**src/rtl/slot_uart_pkg.sv**
```systemverilog
// Shared command code, FSM state type and synchronizer depth for the slot-card UART arbiter.
package slot_uart_pkg;

  localparam logic [15:0] CMD_UART_ARB_CFG = 16'h0041;
  localparam int          SYNC_DEPTH       = 2;

  typedef enum logic [1:0] {
    ST_IDLE    = 2'd0,
    ST_BUSY    = 2'd1,
    ST_RELEASE = 2'd2
  } arb_state_t;

endpackage

```
**src/rtl/uart_arb_select.sv**
```systemverilog
// Combinational requester pick: lowest requesting index at or after ptr, wrapping.
// A ptr held at zero degenerates to fixed lowest-index priority.
module uart_arb_select #(
  parameter int NUM_SLOTS = 4,
  parameter int PTR_W     = $clog2(NUM_SLOTS)
) (
  input  logic [NUM_SLOTS-1:0] req,
  input  logic [PTR_W-1:0]     ptr,
  output logic [NUM_SLOTS-1:0] gnt
);

  int   idx;
  logic found;

  always_comb begin
    gnt   = '0;
    found = 1'b0;
    idx   = 0;
    for (int i = 0; i < NUM_SLOTS; i++) begin
      idx = (int'(ptr) + i) % NUM_SLOTS;
      if (!found && req[idx]) begin
        gnt[idx] = 1'b1;
        found    = 1'b1;
      end
    end
  end

endmodule

```
**src/rtl/uart_slot_arbiter.sv**
```systemverilog
// Muxes one slot-card UART rx line onto the host (3 clk pin-to-pin) and routes host tx to a configured slot (1 clk).
// Define UART_ARB_RR_EN for round-robin selection; otherwise lowest index wins and no pointer exists.
module uart_slot_arbiter
  import slot_uart_pkg::*;
#(
  parameter int          NUM_SLOTS    = 4,
  parameter logic [15:0] IDLE_TIMEOUT = 16'd2000,
  parameter logic [7:0]  ARB_ADDR     = 8'h10
) (
  input  logic                 clk,
  input  logic                 reset,
  input  logic [NUM_SLOTS-1:0] rx,
  output logic [NUM_SLOTS-1:0] tx,
  input  logic                 tx_slot,
  output logic                 rx_slot,
  input  logic [15:0]          spi_cmd_r,
  input  logic [7:0]           spi_addr_r,
  input  logic [39:0]          spi_data_r,
  input  logic                 spi_data_valid_r,
  output logic [NUM_SLOTS-1:0] grant,
  output logic                 busy
);

  localparam int          PTR_W   = $clog2(NUM_SLOTS);
  localparam logic [15:0] CNT_MAX = IDLE_TIMEOUT - 16'd1;

  arb_state_t           state_q, state_nxt;
  logic [NUM_SLOTS-1:0] sync_q [SYNC_DEPTH];
  logic [NUM_SLOTS-1:0] rx_sync, req, sel_gnt, en_mask_q, grant_nxt;
  logic [7:0]           tx_target_q;
  logic [15:0]          cnt_q, cnt_nxt;
  logic [PTR_W-1:0]     gidx_q, sel_idx, sel_ptr;
  logic                 rx_slot_nxt, cfg_wr, line_hi, mask_lost, timed_out;
  logic                 unused_spi;

  assign cfg_wr     = spi_data_valid_r && (spi_cmd_r == CMD_UART_ARB_CFG) && (spi_addr_r == ARB_ADDR);
  assign rx_sync    = sync_q[SYNC_DEPTH-1];
  assign req        = ~rx_sync & en_mask_q;
  assign line_hi    = rx_sync[gidx_q];
  assign mask_lost  = !en_mask_q[gidx_q];
  assign timed_out  = (cnt_q == CNT_MAX) && line_hi;
  assign unused_spi = ^spi_data_r;

`ifdef UART_ARB_RR_EN
  logic [PTR_W-1:0] ptr_q;

  always_ff @(posedge clk or posedge reset) begin
    if (reset)
      ptr_q <= '0;
    else if (state_q == ST_RELEASE)
      ptr_q <= (gidx_q == PTR_W'(NUM_SLOTS - 1)) ? '0 : gidx_q + PTR_W'(1);
  end

  assign sel_ptr = ptr_q;
`else
  assign sel_ptr = '0;
`endif

  uart_arb_select #(
    .NUM_SLOTS(NUM_SLOTS),
    .PTR_W    (PTR_W)
  ) u_select (
    .req(req),
    .ptr(sel_ptr),
    .gnt(sel_gnt)
  );

  always_comb begin
    sel_idx = '0;
    for (int i = 0; i < NUM_SLOTS; i++)
      if (sel_gnt[i]) sel_idx = PTR_W'(i);
  end

  // Synchronizers, config registers and tx routing run regardless of the rx grant.
  always_ff @(posedge clk or posedge reset) begin
    if (reset) begin
      for (int d = 0; d < SYNC_DEPTH; d++) sync_q[d] <= '1;
      en_mask_q   <= '0;
      tx_target_q <= 8'hFF;
      tx          <= '1;
    end else begin
      sync_q[0] <= rx;
      for (int d = 1; d < SYNC_DEPTH; d++) sync_q[d] <= sync_q[d-1];
      if (cfg_wr) begin
        en_mask_q   <= spi_data_r[NUM_SLOTS-1:0];
        tx_target_q <= spi_data_r[15:8];
      end
      tx <= '1;
      if (tx_target_q < 8'(NUM_SLOTS)) tx[tx_target_q[PTR_W-1:0]] <= tx_slot;
    end
  end

  always_ff @(posedge clk or posedge reset) begin
    if (reset) begin
      state_q <= ST_IDLE;
      grant   <= '0;
      busy    <= 1'b0;
      rx_slot <= 1'b1;
      cnt_q   <= '0;
      gidx_q  <= '0;
    end else begin
      state_q <= state_nxt;
      grant   <= grant_nxt;
      busy    <= |grant_nxt;
      rx_slot <= rx_slot_nxt;
      cnt_q   <= cnt_nxt;
      if (state_q == ST_IDLE) gidx_q <= sel_idx;
    end
  end

  always_comb begin
    state_nxt = state_q;
    case (state_q)
      ST_IDLE:    if (|req) state_nxt = ST_BUSY;
      ST_BUSY: begin
        if (mask_lost)      state_nxt = ST_IDLE;
        else if (timed_out) state_nxt = ST_RELEASE;
      end
      ST_RELEASE: state_nxt = ST_IDLE;
      default:    state_nxt = ST_IDLE;
    endcase
  end

  // Outputs are registered from these next values so rx_slot never glitches low when no grant.
  always_comb begin
    grant_nxt   = '0;
    rx_slot_nxt = 1'b1;
    cnt_nxt     = '0;
    case (state_q)
      ST_IDLE: begin
        if (|req) begin
          grant_nxt   = sel_gnt;
          rx_slot_nxt = rx_sync[sel_idx];
        end
      end
      ST_BUSY: begin
        if (state_nxt == ST_BUSY) begin
          grant_nxt   = grant;
          rx_slot_nxt = line_hi;
          if (!line_hi)
            cnt_nxt = '0;
          else if (cnt_q == CNT_MAX)
            cnt_nxt = cnt_q;
          else
            cnt_nxt = cnt_q + 16'd1;
        end
      end
      default: ;
    endcase
  end

endmodule

```
**config.mk**
```make
export PLATFORM = asap7
export DESIGN_NAME = uart_slot_arbiter
export DESIGN_NICKNAME = d
export VERILOG_FILES = /design/src/rtl/slot_uart_pkg.sv /design/src/rtl/uart_arb_select.sv /design/src/rtl/uart_slot_arbiter.sv
export SDC_FILE = /design/constraint.sdc
export NUM_CORES = 1
export LEC_CHECK = 0
export BUFFER_PORTS_ARGS = -buffer_cell BUFx4_ASAP7_75t_R
export CAP_MARGIN = 20
export CORE_AREA = 2 2 13.4 8
export CORNER = WC
export DETAILED_ROUTE_END_ITERATION = 12
export DIE_AREA = 0 0 15.4 10
export HOLD_SLACK_MARGIN = 3.0
export PLACE_DENSITY = 0.91
export SYNTH_ARGS = -nofsm -noshare
export SYNTH_HDL_FRONTEND = slang
export SYNTH_SLANG_ARGS = --single-unit
```
**constraint.sdc**
```tcl
# times in ps, capacitances in fF
create_clock -name clk -period 1027 [get_ports clk]
set_clock_uncertainty 15 [all_clocks]
set_input_delay 205.4 -clock clk [delete_from_list [all_inputs] [get_ports clk]]
set_output_delay 205.4 -clock clk [all_outputs]
set_load 2 [all_outputs]
```
**asap7_excerpts/config.mk**
```make
# Some lines of asap7/config.mk
# A value set with ?= is a default, which the design's own settings replace.
export DONT_USE_CELLS          = *x1p*_ASAP7* *xp*_ASAP7*
export DONT_USE_CELLS          += SDF* ICG*
export PLACE_DENSITY ?= 0.60
export MIN_ROUTING_LAYER       ?= M2
export MIN_CLK_ROUTING_LAYER   ?= M4
export MAX_ROUTING_LAYER       ?= M7
```
**asap7_excerpts/tech.lef**
```lef
# Some lines of asap7/lef/asap7_tech_1x_201209.lef
LAYER M2
  TYPE ROUTING ;
  DIRECTION HORIZONTAL ;
  WIDTH 0.018 ;
  PITCH 0.045 0.036 ;
END M2
LAYER M3
  TYPE ROUTING ;
  DIRECTION VERTICAL ;
  PITCH 0.036 ;
  WIDTH 0.018 ;
END M3
LAYER M4
  TYPE ROUTING ;
  DIRECTION HORIZONTAL ;
  PITCH 0.048 ;
  WIDTH 0.024 ;
END M4
LAYER M5
  TYPE ROUTING ;
  DIRECTION VERTICAL ;
  PITCH 0.048 ;
  WIDTH 0.024 ;
END M5
LAYER M6
  TYPE ROUTING ;
  DIRECTION HORIZONTAL ;
  PITCH 0.064 ;
  WIDTH 0.032 ;
END M6
LAYER M7
  TYPE ROUTING ;
  DIRECTION VERTICAL ;
  PITCH 0.064 ;
  WIDTH 0.032 ;
  TYPE ROUTING ;
  DIRECTION VERTICAL ;
END M7
# Some lines of asap7/lef/asap7sc7p5t_28_R_1x_220121a.lef
SITE asap7sc7p5t
  CLASS CORE ;
  SIZE 0.054 BY 0.270 ;
END asap7sc7p5t
```
**asap7_excerpts/setRC.tcl**
```tcl
# Some lines of asap7/setRC.tcl
# kohm/um and fF/um, for estimates until the routed wires are extracted.
set_layer_rc -layer M2 -resistance 4.62311E-02 -capacitance 1.84542E-01
set_layer_rc -layer M3 -resistance 3.63251E-02 -capacitance 1.53955E-01
set_layer_rc -layer M4 -resistance 2.03083E-02 -capacitance 1.89434E-01
set_layer_rc -layer M5 -resistance 1.93005E-02 -capacitance 1.71593E-01
set_layer_rc -layer M6 -resistance 1.18619E-02 -capacitance 1.76146E-01
set_layer_rc -layer M7 -resistance 1.25311E-02 -capacitance 1.47030E-01
set_wire_rc -signal -resistance 3.23151E-02 -capacitance 1.73323E-01
set_wire_rc -clock -resistance 5.13971E-02 -capacitance 1.44549E-01
```
**asap7_excerpts/cells.lib**
```liberty
/* An excerpt, not the whole library; the values are those that the flow read. Cells: for some kinds
   of gate, the type with the most total area after synthesis (run 1). Some cells of the worst setup
   path after synthesis (run 1) are included. Some of that path's arcs have their delay table, in
   full. Units and nominal conditions, the same in each file, are given once. Other cells,
   attributes and tables are omitted. */
/* asap7/lib/NLDM/asap7sc7p5t_INVBUF_RVT_SS_nldm_220122.lib.gz */
library (asap7sc7p5t_INVBUF_RVT_SS_nldm_211120) {
  delay_model : table_lookup;
  capacitive_load_unit (1,ff);
  leakage_power_unit : "1pW";
  time_unit : "1ps";
  voltage_unit : "1V";
  nom_temperature : 100;
  nom_voltage : 0.63;
  operating_conditions (PVT_0P63V_100C) {
    process : 1;
    temperature : 100;
    voltage : 0.63;
  }
  lu_table_template (delay_template_7x7_x1) {
    variable_1 : input_net_transition;
    variable_2 : total_output_net_capacitance;
  }
  cell (BUFx2_ASAP7_75t_R) {
    area : 0.0729;
    pin (Y) {
      direction : output;
      function : "A";
      max_capacitance : 92.16;
      timing () {
        related_pin : "A";
        timing_sense : positive_unate;
        timing_type : combinational;
        cell_rise (delay_template_7x7_x1) {
          index_1 ("5, 10, 20, 40, 80, 160, 320");
          index_2 ("1.44, 2.88, 5.76, 11.52, 23.04, 46.08, 92.16");
          values ( \
            "24.4071, 29.7048, 39.3654, 58.0474, 95.0163, 168.819, 316.285", \
            "26.3042, 31.6256, 41.1868, 59.9505, 96.839, 170.67, 318.201", \
            "29.897, 35.1704, 44.8399, 63.53, 100.531, 174.337, 321.807", \
            "36.702, 41.9959, 51.6744, 70.2806, 107.291, 181.112, 328.579", \
            "46.8935, 52.3365, 62.1418, 80.8792, 117.768, 191.583, 339.081", \
            "60.9308, 66.7068, 76.5867, 95.437, 132.318, 205.994, 353.48", \
            "79.8397, 86.3696, 96.8407, 115.442, 152.355, 226.391, 373.977" \
          );
        }
      }
    }
    pin (A) {
      direction : input;
      capacitance : 0.5065;
    }
  }
  cell (INVx1_ASAP7_75t_R) {
    area : 0.04374;
    leakage_power () {
      value : 707.158;
    }
    pin (Y) {
      direction : output;
      function : "!A";
      max_capacitance : 46.08;
    }
    pin (A) {
      direction : input;
      capacitance : 0.578766;
    }
  }
}
/* asap7/lib/NLDM/asap7sc7p5t_OA_RVT_SS_nldm_211120.lib.gz */
library (asap7sc7p5t_OA_RVT_SS_nldm_211120) {
  cell (OA21x2_ASAP7_75t_R) {
    area : 0.10206;
    leakage_power () {
      value : 2495.68;
    }
    pin (Y) {
      direction : output;
      function : "(A1 * B) + (A2 * B)";
      max_capacitance : 92.16;
    }
    pin (A1) {
      direction : input;
      capacitance : 0.513005;
    }
    pin (A2) {
      direction : input;
      capacitance : 0.542924;
    }
    pin (B) {
      direction : input;
      capacitance : 0.531608;
    }
  }
}
/* asap7/lib/NLDM/asap7sc7p5t_SEQ_RVT_SS_nldm_220123.lib */
library (asap7sc7p5t_SEQ_RVT_SS_nldm_220123) {
  cell (DFFASRHQNx1_ASAP7_75t_R) {
    area : 0.37908;
    leakage_power () {
      value : 4004.39;
    }
    pin (QN) {
      direction : output;
      function : "IQN";
      max_capacitance : 46.08;
    }
    pin (CLK) {
      direction : input;
      capacitance : 0.433982;
    }
    pin (D) {
      direction : input;
      capacitance : 0.527811;
    }
    pin (RESETN) {
      direction : input;
      capacitance : 0.704025;
    }
    pin (SETN) {
      direction : input;
      capacitance : 1.02641;
    }
    ff (IQN,IQNN) {
      clear : "!SETN";
      clocked_on : "CLK";
      next_state : "!D";
      preset : "!RESETN";
    }
  }
}
/* asap7/lib/NLDM/asap7sc7p5t_SIMPLE_RVT_SS_nldm_211120.lib.gz */
library (asap7sc7p5t_SIMPLE_RVT_SS_nldm_211120) {
  lu_table_template (delay_template_7x7_x1) {
    variable_1 : input_net_transition;
    variable_2 : total_output_net_capacitance;
  }
  cell (AND5x1_ASAP7_75t_R) {
    area : 0.11664;
    leakage_power () {
      value : 1223.56;
    }
    pin (Y) {
      direction : output;
      function : "(A * B * C * D * E)";
      max_capacitance : 368.64;
    }
    pin (A) {
      direction : input;
      capacitance : 0.481024;
    }
    pin (B) {
      direction : input;
      capacitance : 0.433086;
    }
    pin (C) {
      direction : input;
      capacitance : 0.431762;
    }
    pin (D) {
      direction : input;
      capacitance : 0.431474;
    }
    pin (E) {
      direction : input;
      capacitance : 0.469494;
    }
  }
  cell (OR4x1_ASAP7_75t_R) {
    area : 0.10206;
    leakage_power () {
      value : 1032.95;
    }
    pin (Y) {
      direction : output;
      function : "(A) + (B) + (C) + (D)";
      max_capacitance : 46.08;
      timing () {
        related_pin : "D";
        timing_sense : positive_unate;
        timing_type : combinational;
        cell_fall (delay_template_7x7_x1) {
          index_1 ("5, 10, 20, 40, 80, 160, 320");
          index_2 ("0.72, 1.44, 2.88, 5.76, 11.52, 23.04, 46.08");
          values ( \
            "56.8821, 63.1783, 73.3117, 90.016, 119.582, 175.923, 287.422", \
            "57.9101, 64.2198, 74.318, 91.0416, 120.609, 176.954, 288.462", \
            "59.705, 66.0229, 76.118, 92.8381, 122.403, 178.752, 290.258", \
            "62.8918, 69.2171, 79.3043, 96.0238, 125.631, 181.93, 293.455", \
            "68.3739, 74.7798, 84.9038, 101.72, 131.353, 187.615, 299.114", \
            "75.2236, 81.9544, 92.5313, 109.861, 140.027, 196.596, 308.073", \
            "85.4376, 92.6479, 103.887, 121.816, 152.666, 209.758, 321.758" \
          );
        }
      }
    }
    pin (A) {
      direction : input;
      capacitance : 0.553988;
    }
    pin (B) {
      direction : input;
      capacitance : 0.50988;
    }
    pin (C) {
      direction : input;
      capacitance : 0.505853;
    }
    pin (D) {
      direction : input;
      capacitance : 0.524946;
    }
  }
}
```
# After elaboration in Yosys (flattened, before gate mapping)
# Cells that the tools add are included.
# word_totals
word_cells	73
reg_bits	50
output_inout_bits	10
in_bits	72
# op_classes
n_eq_ne	6
reduce_logical	13
order_cmp	5
muxes	33
n_bitwise	4
addsub	1
# ops
operator	count
$mux 16	4
$add 16x1->16 const B	1
$eq 16x11->1 const B	1
$eq 16x7->1 const B	1
$mux 4	4
$mux 2	6
$mux 1	11
$lt 2x3->1 const B	3
$eq 8x5->1 const B	1
$lt 8x3->1 const B	1
$not 4->4	2
$pmux 4 s2	1
$reduce_or 4->1	2
$logic_and 1x1->1	7
$bmux 1 s2	3
$and 4x4->4	1
$eq 2x1->1 const B	2
$ne 4x4->1 const B	1
$or 4x4->4	1
$pmux 2 s2	1
$logic_not 1->1	3
$mux 3	1
$demux 1 s2	1
$ge 2x1->1 const B	1
2 further kinds	2

# Depth between registers and ports, before layout
# Gate-level depths: netlist (run 1).
# depth
depth_word	19
ltp_mapped	6

# By module
# From an unflattened synthesis (run 1), not the netlist that was laid out.
# hier_totals
cells_unflattened	250
hier_area_um2	36.712
# by_module_without_submodules
module	cells_each	area_each_um2	seq_area_each_um2	n_inst
uart_slot_arbiter	225	34.161	18.954	1
uart_arb_select	25	2.552	0.000	1

# Worst setup path after synthesis (run 1)
# No wires, ideal clock.
# synth_path
path_kind	input -> register
from	input spi_cmd_r[10]
to	register en_mask_q[1]
required_ps	977.6
t_arrival_ps	469.3
path_stages	5
setup_slack_ps	508.3
path_cell_list	OR4x1 OR5x1 NOR3x1 BUFx2 OA21x2
# synth_between
elab_chain_len	3
# synth_rtl
element	line_no	text
from (decl)	uart_slot_arbiter.sv:16	input logic [15:0] spi_cmd_r,
$eq 16x7->1	uart_slot_arbiter.sv:36	assign cfg_wr = spi_data_valid_r && (spi_cmd_r == CMD_UART_ARB_CFG) && (spi_addr_r == ARB_ADDR);
$logic_and 1x1->1 (2 in series)	uart_slot_arbiter.sv:36	
to (signal assigned)	uart_slot_arbiter.sv:85	en_mask_q <= spi_data_r[NUM_SLOTS-1:0];
to (decl)	uart_slot_arbiter.sv:29	logic [NUM_SLOTS-1:0] rx_sync, req, sel_gnt, en_mask_q, grant_nxt;
# No other way between the ends.
# A chain may end at the register's enable or synchronous reset.

# Final worst setup path (run 1)
# layout_path
from	input spi_cmd_r[10]
to	register tx_target_q[2]
# layout_between
elab_chain_len	3
# layout_rtl
element	line_no	text
$eq 16x7->1	uart_slot_arbiter.sv:36	
$logic_and 1x1->1 (2 in series)	uart_slot_arbiter.sv:36	
to (signal assigned)	uart_slot_arbiter.sv:86	tx_target_q <= spi_data_r[15:8];
to (decl)	uart_slot_arbiter.sv:30	logic [7:0] tx_target_q;
# No other way between the ends.

# Cells and area after synthesis (run 1), for the excerpt's cell types
# synth_cell_usage
lib_cell	count	total_area_um2
DFFASRHQNx1	50	18.954
OR4x1	21	2.143
INVx1	35	1.531
OA21x2	15	1.531
AND5x1	9	1.050
BUFx2	10	0.729
other types (23)	92	9.958
all cells	232	35.896

# Cell delays on the worst setup path before layout (run 1)
# No wires, ideal clock.
# synth_path_start
path_kind	input -> register
input_arrival_ps	205.4
# synth_arcs
lib_cell	pins	edges	in_slew_ps	fanout	load_cap_fF	cell_delay_ps
OR4x1	D->Y	fall->fall	0.0	1	0.43	53.4
OR5x1	D->Y	fall->fall	19.3	4	2.71	89.4
NOR3x1	C->Y	fall->rise	47.2	3	1.59	32.5
BUFx2	A->Y	rise->rise	39.6	10	5.43	50.4
OA21x2	A2->Y	rise->rise	44.2	1	0.53	38.1
# synth_path_end
t_arrival_ps	469.3
required_ps	977.6
setup_slack_ps	508.3

==> results of run 1 <==
state kept, by name, indices dropped and copies added, names as in the netlist:
| register | cells |
|---|---|
| state_q | 2 |
| cnt_q | 16 |
| sync_q | 4 |
| tx_target_q | 8 |
| rx_sync | 4 |
| rx_slot | 1 |
| busy | 1 |
| gidx_q | 2 |
| en_mask_q | 4 |
| tx | 4 |
| grant | 4 |
metal layers:
| metal | wire length, um | track usage, % | vias to the layer above |
|---|---|---|---|
| M1 | - | - | 971 |
| M2 | 215 | 10.29 | 1431 |
| M3 | 374 | 12.45 | 166 |
| M4 | 107 | 3.816 | 24 |
| M5 | 22 | 1.328 | 0 |
| M6 | 0 | 0 | 0 |
| M7 | 0 | 0 | - |
stage by stage:
stage / cells / hold WS [ps] / utilization, % / worst slack, ps / cell area [um^2]
global placement: 364 / 52.20 / 68.00 / 413.4 / 43.73
detailed placement: 364 / 53.20 / 68.00 / 406.1 / 43.73
floorplan: 281 / 52.23 / - / 443.9 / 38.04
finish: 372 / 52.27 / 69.41 / 497.1 / 44.63
CTS: 372 / 52.42 / 69.41 / 499.0 / 44.63
global route: 372 / 54.73 / 69.41 / 484.5 / 44.63
power breakdown:
group	switching, mW	internal (mW)	total, mW	leakage, nW
Combinational	0.00310	0.00360	0.00704	340
Clock	0.0147	0.0110	0.0257	15.7
Sequential	0.000299	0.0276	0.0280	101
cells in the final DEF, fill, tap and decap left out, types with 9 or more instances in the layout:
| master | synthesis | layout |
|---|---|---|
| TIEHIx1 | 1 | 50 |
| OA21x2 | 15 | 15 |
| BUFx4 | 0 | 58 |
| DFFASRHQNx1 | 50 | 50 |
| NAND2x1 | 12 | 12 |
| AND4x1 | 9 | 9 |
| AND5x1 | 9 | 9 |
| OR4x1 | 21 | 21 |
| OR3x1 | 14 | 14 |
| INVx1 | 35 | 34 |
path summary, 6_finish.rpt:
path / slack [ps] / cells after the start / end
worst max-delay path: 497 / 5 / tx_target_q[2]$_DFFE_PP1P_
max in group asynchronous: 641 / 3 / rx_slot$_DFF_PP1_
worst min-delay path: 52 / 1 / rx_sync[2]$_DFF_PP1_
worst min register to register: 52 / 1 / rx_sync[2]$_DFF_PP1_
min in group asynchronous: 138 / 2 / en_mask_q[2]$_DFFE_PP0P_
worst max register to register: 540 / 4 / cnt_q[10]$_DFF_PP0_
logic make-up after synthesis:
group                     synth area share [%]
and+or+nand+nor                          25.14
DFF                                      52.80
xor gates and xnor gates                 1.787
other                                   0.1219
buffers and inverters                    7.189
AOI/OAI and AO/OA                        12.96
cell type report:
class                      count  area, um^2
timing repair buffer          54       5.482
clock buffer                   6      0.7144
inverter                      35       1.560
tie                           50       2.187
sequential                    50       18.95
tap                           42       1.225
fill                         311       19.67
clock inverter                 2      0.1895
multi-input combinational    133       14.32
==> metrics.csv, run 1 <==
stage;metric;value;unit
sta;Pins Over Slew Limit;0;
drt;DRC Markers;0;
pwr;leakage dissipation;456.6;nW
synthesis;Seq cells post-synth;50;
synthesis;synthesized instance count;232;
sta;RSZ-0062 raised after global routing;no;
pwr;pwr/cell area;1362;nW/um^2
synthesis;distinct cell type count after synthesis;29;
synthesis;register area share after synthesis;52.80;%
drt;DRT iter0 DRCs;68;
setup_path;Setup crit start kind;input pin;
grt;first-pass GRT wire length;1184;um
pwr;Max VDD drop;0.7491;mV
pwr;Pwr Total;0.06079;mW
clock_network;CTS Sinks;50;
setup_path;crit-path max cell delay;127;ps
clock_network;Worst-path clk slew;44;ps
clock_network;CTS tree;done;
setup_path;CP cell instances;BUFx4 > OR4x1 > OR5x1 > NOR3x1 > OA21x2;
run;max-cap check violation count;0;
setup_path;Arr. time, crit path;571;ps
sta;Finish-stage setup viols;0;
grt;gr ovfl total;0;
layout;Area Growth Syn to Fin;24.33;%
worst_hold_path;hold path startpoint;sync_q[6]$_DFF_PP1_;
placed_design;DP HPWL;562.8;um
synthesis;top-count cell post-synth;DFFASRHQNx1;
sta;Fin. Hold Viols;0;
setup_path;CP Max Fanout;13;
drt;drt first pass iters;4;
synthesis;prevailing post-synth register cell;DFFASRHQNx1;
die;Initial Util;55.83;%
drt;Final ANT Viol Nets;0;
grt;total track usage;5.729;%
clock_network;Clock Tree Buf Depth;2;
sta;Period minus WS final;529.9;ps
die;die area;154.0;um^2
drt;vias per cell;6.968;
die;core area;64.30;um^2
grt;vias in the first global route;2552;
sta;Fmax achieved;1887;MHz
die;Die Height;10;um
layout;nets;401;
grt;largest net degree at the start of global routing;29;
placed_design;gpl congestion;0.5281;
die;Die Wd;15.40;um
clock_network;post-CTS resize count;0;
clock_network;clk root buf;BUFx4;
synthesis;Post-Syn Area per Cell;0.1547;um^2
sta;Relative slew margins;40.12;%
layout;fraction of layout cells with a size suffix above 1;31.21;%
clock_network;Post-CTS Hold Fix Bufs;0;
synthesis;Synth area leaders;DFFASRHQNx1 53%, OR4x1 6.0%, INVx1 4.3%;
drt;DRT Wirelength;720;um
worst_hold_path;Hold Path Class;register to register;
drt;via count;2592;
clock_network;H-tree lvl count;2;
placed_design;# port buffers;53;
setup_path;worst path bufs/invs;1;
clock_network;CTS buffer count;5;
layout;ANT cells;0;
sta;Worst Tran Pin Value;191.6;ps
sta;part of the cycle the worst path needs;51.60;%
setup_path;Crit Reg-Reg Startpoint;cnt_q[0]$_DFF_PP0_;
synthesis;Synth async-reset ratio;100.0;%
drt;WL/cell;1.935;um
synthesis;area leader, netlist;DFFASRHQNx1;
clock_network;post-CTS setup buffer count;0;
setup_path;Crit path max-delay family;simple AND/OR/NAND/NOR gates;
setup_path;critical path startpoint;spi_cmd_r[10];
die;Boundary Pins;82;
synthesis;post-synth top area share;52.80;%
setup_path;Critical Path End Type;register;
synthesis;synthesis warning total;1;
synthesis;Post-Syn Area;35.90;um^2
setup_path;WP data required;1068;ps
setup_path;slowest cell on the critical path;OR5x1;
synthesis;most instantiated cells after synthesis;50 x DFFASRHQNx1, 35 x INVx1, 21 x OR4x1;
die;row cnt;21;
setup_path;worst setup path class;input pin to register;
sta;Sum Neg Setup Slack;0;ps
status;status;completed;
clock_network;Clk Latency, worst-skew pair;84;ps
Note: power is estimated with default switching activity, not from simulation.
==> run 2: changes to the inputs <==
Settings changed: CORE_AREA 2 2 13.4 8 to 2 2 13.8 8.2, DIE_AREA 0 0 15.4 10 to 0 0 15.8 10.2, PLACE_DENSITY 0.91 to 0.86.
Clock period 1027 ps to 510 ps, I/O delays scaled along.
==> metrics.csv, run 2 (same netlist as run 1, synthesis figures left out) <==
stage;metric;value;unit
die;core area;69.60;um^2
setup_path;Arr. time, crit path;520;ps
die;row cnt;22;
die;Die Height;10.20;um
drt;DRT Wirelength;756;um
sta;Pins Over Slew Limit;0;
drt;via count;2683;
layout;most common cell after layout, fill and taps aside;BUFx4;
sta;Fmax achieved;2082;MHz
drt;DRC Markers;0;
setup_path;Setup crit start kind;register;
layout;number of flip-flops in the largest register;16;
die;Initial Util;51.57;%
clock_network;Clk Latency, worst-skew pair;82;ps
setup_path;R2R Path End;cnt_q[10]$_DFF_PP0_;
clock_network;Post-CTS Hold Fix Bufs;0;
grt;first-pass GRT wire length;1186;um
setup_path;Critical Path End Type;register;
worst_hold_path;Min-Delay Endpoint;sync_q[4]$_DFF_PP1_;
pwr;Max VDD drop;1.400;mV
clock_network;post-CTS setup buffer count;0;
worst_hold_path;Hold Path Class;input pin to register;
sta;part of the cycle the worst path needs;94.18;%
die;Boundary Pins;82;
clock_network;post-CTS resize count;0;
drt;drt first pass iters;4;
clock_network;H-tree lvl count;2;
sta;Setup WS post-layout;29.69;ps
setup_path;Crit Reg-Reg Startpoint;cnt_q[2]$_DFF_PP0_;
worst_hold_path;hold path startpoint;rx[0];
die;Die Wd;15.80;um
drt;Final ANT Viol Nets;0;
layout;ANT cells;0;
sta;Period minus WS final;480.3;ps
sta;Relative slew margins;31.82;%
status;status;completed;
clock_network;CTS buffer count;5;
layout;non-filler cells, final;379;
layout;fillers;370;
drt;WL/cell;1.995;um
clock_network;CTS Sinks;50;
grt;vias in the first global route;2385;
clock_network;clk root buf;BUFx4;
drt;DRT iter0 DRCs;35;
clock_network;Clock Tree Buf Depth;2;
worst_hold_path;Cells on Worst Hold Path;1;
placed_design;gpl congestion;0.5673;
sta;Worst Tran Pin Value;218.2;ps
setup_path;worst reg-to-reg path cell count;4;
run;max-cap check violation count;0;
setup_path;r2r setup slk;30;ps
sta;Fin. Hold Viols;0;
setup_path;worst setup path class;register to register;
pwr;leakage dissipation;459.7;nW
clock_network;CTS tree;done;
layout;Area Growth Syn to Fin;25.02;%
placed_design;placed insts;372;
sta;RSZ-0062 raised after global routing;no;
grt;gr ovfl total;0;
sta;Sum Neg Setup Slack;0;ps
sta;Finish-stage setup viols;0;
layout;largest registers;cnt_q (16), tx_target_q (8);
die;die area;161.2;um^2
grt;total track usage;5.849;%
clock_network;Worst-path clk slew;38;ps
placed_design;setup slack after placement;33.83;ps
setup_path;WP data required;550;ps
setup_path;CP Max Fanout;8;
layout;Most flops, register;cnt_q;
placed_design;# port buffers;53;
pwr;pwr/cell area;2517;nW/um^2
layout;most frequent cells in the layout;58 x BUFx4, 50 x DFFASRHQNx1, 50 x TIEHIx1;
placed_design;DP HPWL;600.5;um
layout;nets;407;
drt;vias per cell;7.079;
grt;largest net degree at the start of global routing;40;
layout;fraction of layout cells with a size suffix above 1;32.24;%
==> run 2: metrics by stage <==
step	util (%)	hold WS (ps)	power (mW)	cell area (um^2)
finish	64.47	11.48	0.1130	44.88
global route	64.47	6.353	0.1167	44.88
CTS	64.47	10.85	0.1132	44.88
detailed placement	63.53	53.34	0.07218	44.22
global placement	63.53	52.50	0.07193	44.22
floorplan	-	52.23	0.06404	38.04
==> run 2: final cells by class <==
type | count | area [um^2] | area share (%)
tie cells | 50 | 2.187 | 4.873
multi-input cells | 133 | 14.32 | 31.90
flip-flops and latches | 50 | 18.95 | 42.24
inverters | 35 | 1.560 | 3.476
repair buffers | 60 | 5.919 | 13.19
well taps | 44 | 1.283 | 2.859
clock buffers | 7 | 0.6561 | 1.462
==> run 2: how the worst max path moves through the flow <==
| stage | cells past startpoint | start | slack [ps] | to |
|---|---|---|---|---|
| after CTS | 4 | cnt_q[2]$_DFF_PP0_ | 33 | cnt_q[10]$_DFF_PP0_ |
| final | 4 | cnt_q[2]$_DFF_PP0_ | 30 | cnt_q[10]$_DFF_PP0_ |
| after global routing | 4 | cnt_q[2]$_DFF_PP0_ | 22 | cnt_q[10]$_DFF_PP0_ |
| after floorplan | 1 | reset | 30 | rx_slot$_DFF_PP1_ |
| after global placement | 4 | cnt_q[2]$_DFF_PP0_ | 43 | cnt_q[10]$_DFF_PP0_ |
| after detailed placement | 4 | cnt_q[2]$_DFF_PP0_ | 34 | cnt_q[10]$_DFF_PP0_ |
==> run 2: worst max-delay path: stages (launching register included) <==
cell,delay [ps]
DFFASRHQNx1,117
OR5x1,118
OR5x1,98
XOR2x2,59
AND4x1,45
==> run 2: per-layer routing <==
layer / vias up / GRT usage (%) / routed length (um)
M1: 982 / - / -
M2: 1429 / 13.07 / 269
M3: 252 / 9.587 / 313
M4: 20 / 4.236 / 151
M5: 0 / 2.091 / 22
M6: 0 / 0 / 0
M7: - / 0 / 0
==> run 2: where the power goes <==
group | internal (mW) | total (mW) | switching, mW
Clock | 0.0169 | 0.0424 | 0.0255
Sequential | 0.0557 | 0.0564 | 0.000530
Combinational | 0.00735 | 0.0142 | 0.00649
Total | 0.0800 | 0.113 | 0.0325
==> run 3: changes to the inputs <==
Settings changed: CORE_AREA 2 2 13.8 8.2 to 2 2 13.9 8.2, DIE_AREA 0 0 15.8 10.2 to 0 0 15.9 10.2, PLACE_DENSITY 0.86 to 0.87, SYNTH_HIERARCHICAL set to 1, SYNTH_MINIMUM_KEEP_SIZE set to 0.
==> metrics.csv, run 3 <==
stage;metric;value;unit
synthesis;Synth area leaders;DFFASRHQNx1 52%, NAND2x1 7.6%, INVx1 4.8%;
die;Die Wd;15.90;um
drt;vias per cell;6.382;
sta;RSZ-0062 raised after global routing;no;
synthesis;synthesis warning total;33;
layout;number of flip-flops in the largest register;16;
layout;Area Growth Syn to Fin;24.98;%
drt;drt first pass iters;3;
sta;part of the cycle the worst path needs;95.88;%
synthesis;area leader, netlist;DFFASRHQNx1;
worst_hold_path;hold path startpoint;rx[0];
clock_network;post-CTS resize count;0;
synthesis;most instantiated cells after synthesis;50 x DFFASRHQNx1, 40 x INVx1, 32 x NAND2x1;
setup_path;Critical Path End Type;register;
clock_network;Clk Latency, worst-skew pair;83;ps
die;core area;70.25;um^2
clock_network;Clock Tree Buf Depth;2;
sta;Setup WS post-layout;21.00;ps
synthesis;prevailing post-synth register cell;DFFASRHQNx1;
sta;Fin. Hold Viols;0;
grt;gr ovfl total;0;
clock_network;H-tree lvl count;2;
worst_hold_path;Hold Path Class;input pin to register;
sta;Relative slew margins;41.23;%
layout;Register Area;18.95;um^2
clock_network;Post-CTS Hold Fix Bufs;0;
pwr;pwr/cell area;4783;nW/um^2
setup_path;Setup crit start kind;register;
worst_hold_path;Cells on Worst Hold Path;1;
synthesis;Post-Syn Area per Cell;0.1468;um^2
sta;Period minus WS final;489.0;ps
worst_hold_path;Min-Delay Endpoint;sync_q[4]$_DFF_PP1_;
placed_design;gpl congestion;0.5426;
layout;ANT cells;0;
pwr;Max VDD drop;2.316;mV
drt;DRT Wirelength;692;um
synthesis;post-synth top area share;51.63;%
clock_network;CTS buffer count;5;
placed_design;# port buffers;53;
clock_network;Worst-path clk slew;40;ps
layout;fillers;376;
pwr;Net Sw Power;0.07155;mW
drt;WL/cell;1.726;um
clock_network;post-CTS setup buffer count;0;
drt;Final ANT Viol Nets;0;
pwr;leakage dissipation;455.7;nW
die;Die Height;10.20;um
setup_path;Arr. time, crit path;553;ps
layout;area taken by multi-input logic gates;14.22;um^2
sta;Fmax achieved;2045;MHz
synthesis;Seq cells post-synth;50;
grt;first-pass GRT wire length;1110;um
layout;most common cell after layout, fill and taps aside;BUFx4;
status;status;completed;
pwr;Seq pwr share;41.1;%
setup_path;Crit Reg-Reg Startpoint;cnt_q[2]$_DFF_PP0_;
layout;largest registers;cnt_q (16), tx_target_q (8);
pwr;P_int;0.1474;mW
layout;most frequent cells in the layout;58 x BUFx4, 50 x DFFASRHQNx1, 50 x TIEHIx1;
grt;vias in the first global route;2290;
die;Boundary Pins;82;
grt;total track usage;5.392;%
grt;largest net degree at the start of global routing;36;
synthesis;Synth async-reset ratio;100.0;%
pwr;Sw Share;32.61;%
placed_design;DP HPWL;563.3;um
sta;Sum Neg Setup Slack;0;ps
sta;Finish-stage setup viols;0;
die;die area;162.2;um^2
clock_network;clk root buf;BUFx4;
synthesis;register area share after synthesis;51.63;%
setup_path;CP Max Fanout;16;
layout;nets;428;
synthesis;Post-Syn Area;36.71;um^2
setup_path;r2r setup slk;21;ps
pwr;Clock power frac;24.6;%
placed_design;Placement Cell Area;44.92;um^2
clock_network;CTS Sinks;50;
die;Initial Util;52.26;%
layout;Final Core Density;65.32;%
placed_design;setup slack after placement;20.73;ps
die;row cnt;22;
setup_path;WP data required;574;ps
setup_path;worst setup path class;register to register;
sta;Pins Over Slew Limit;0;
drt;DRC Markers;0;
layout;Most flops, register;cnt_q;
setup_path;worst reg-to-reg path cell count;5;
layout;post-route cell area;45.88;um^2
pwr;combinational share of power;34.2;%
synthesis;top-count cell post-synth;DFFASRHQNx1;
drt;DRT iter0 DRCs;66;
synthesis;synthesized instance count;250;
drt;via count;2559;
sta;Worst Tran Pin Value;188.1;ps
layout;fraction of layout cells with a size suffix above 1;33.05;%
synthesis;distinct cell type count after synthesis;34;
run;max-cap check violation count;0;
setup_path;R2R Path End;cnt_q[15]$_DFF_PP0_;
clock_network;CTS tree;done;
[run 3: cell count changes after synthesis, sizes merged, moves of 2 or more]
cell | before | now
OR4 | 21 | 8
AND5 | 10 | 0
AO32 | 1 | 6
NAND2 | 12 | 32
BUF | 13 | 17
AND3 | 3 | 15
AOI21 | 1 | 3
XOR2 | 4 | 2
AND2 | 6 | 11
OAI21 | 6 | 4
AND4 | 9 | 2
OR3 | 14 | 11
INV | 35 | 41
[run 3: layer usage]
metal | routed length (um) | GRT usage [%]
M7 | 0 | 0
M6 | 0 | 0
M5 | 43 | 2.399
M4 | 82 | 2.375
M3 | 295 | 9.000
M2 | 270 | 12.86
[run 3: power groups by stage]
stage / clock network [mW] / registers (mW) / logic [mW]
after floorplan: 0 / 0.0907 / 0.0625
after global placement: 0 / 0.0922 / 0.0746
after detailed placement: 0 / 0.0923 / 0.0753
after CTS: 0.0547 / 0.0902 / 0.0753
after global routing: 0.0574 / 0.0909 / 0.0790
final: 0.0541 / 0.0902 / 0.0752
[run 3: layout make-up]
type | count | area share [%]
clock buffers | 8 | 2.097
repair buffers | 63 | 13.57
flip-flops and latches | 50 | 41.31
multi-input cells | 140 | 30.98
tie cells | 55 | 5.243
inverters | 41 | 4.004
well taps | 44 | 2.796
[run 3: through the flow]
stage               instances  total power, mW  hold WS [ps]
finish                    401           0.2195         10.22
global placement          393           0.1667         52.75
floorplan                 303           0.1532         52.23
global route              401           0.2273         3.445
detailed placement        393           0.1676         53.51
CTS                       401           0.2202         8.731
[run 3: worst max path at each step]
stage | startpoint | endpoint | slack [ps] | cells past startpoint
after detailed placement | spi_cmd_r[10] | tx_target_q[3]$_DFFE_PP1P_ | 21 | 7
after floorplan | cnt_q[0]$_DFF_PP0_ | cnt_q[15]$_DFF_PP0_ | 20 | 5
final | cnt_q[2]$_DFF_PP0_ | cnt_q[15]$_DFF_PP0_ | 21 | 5
after global placement | spi_cmd_r[10] | tx_target_q[3]$_DFFE_PP1P_ | 22 | 7
after CTS | cnt_q[2]$_DFF_PP0_ | cnt_q[15]$_DFF_PP0_ | 21 | 5
after global routing | cnt_q[2]$_DFF_PP0_ | cnt_q[10]$_DFF_PP0_ | 7 | 6
[run 3: cell families (layout without fill, tap and decap cells)]
family / Yosys count / after routing / synth area share (%)
AO/OA/AOI/OAI: 46 / 46 / 14.69
other: 2 / 55 / 0.2383
AND/OR/NAND/NOR: 92 / 92 / 23.15
flip-flops: 50 / 50 / 51.63
buffers and inverters: 58 / 112 / 9.412
XOR/XNOR: 2 / 2 / 0.8737
[run 3: critical path: stages (launching register included)]
cell	delay (ps)
DFFASRHQNx1	118
OR4x1	79
OR5x1	73
AO21x2	54
AND3x1	82
AND2x2	60
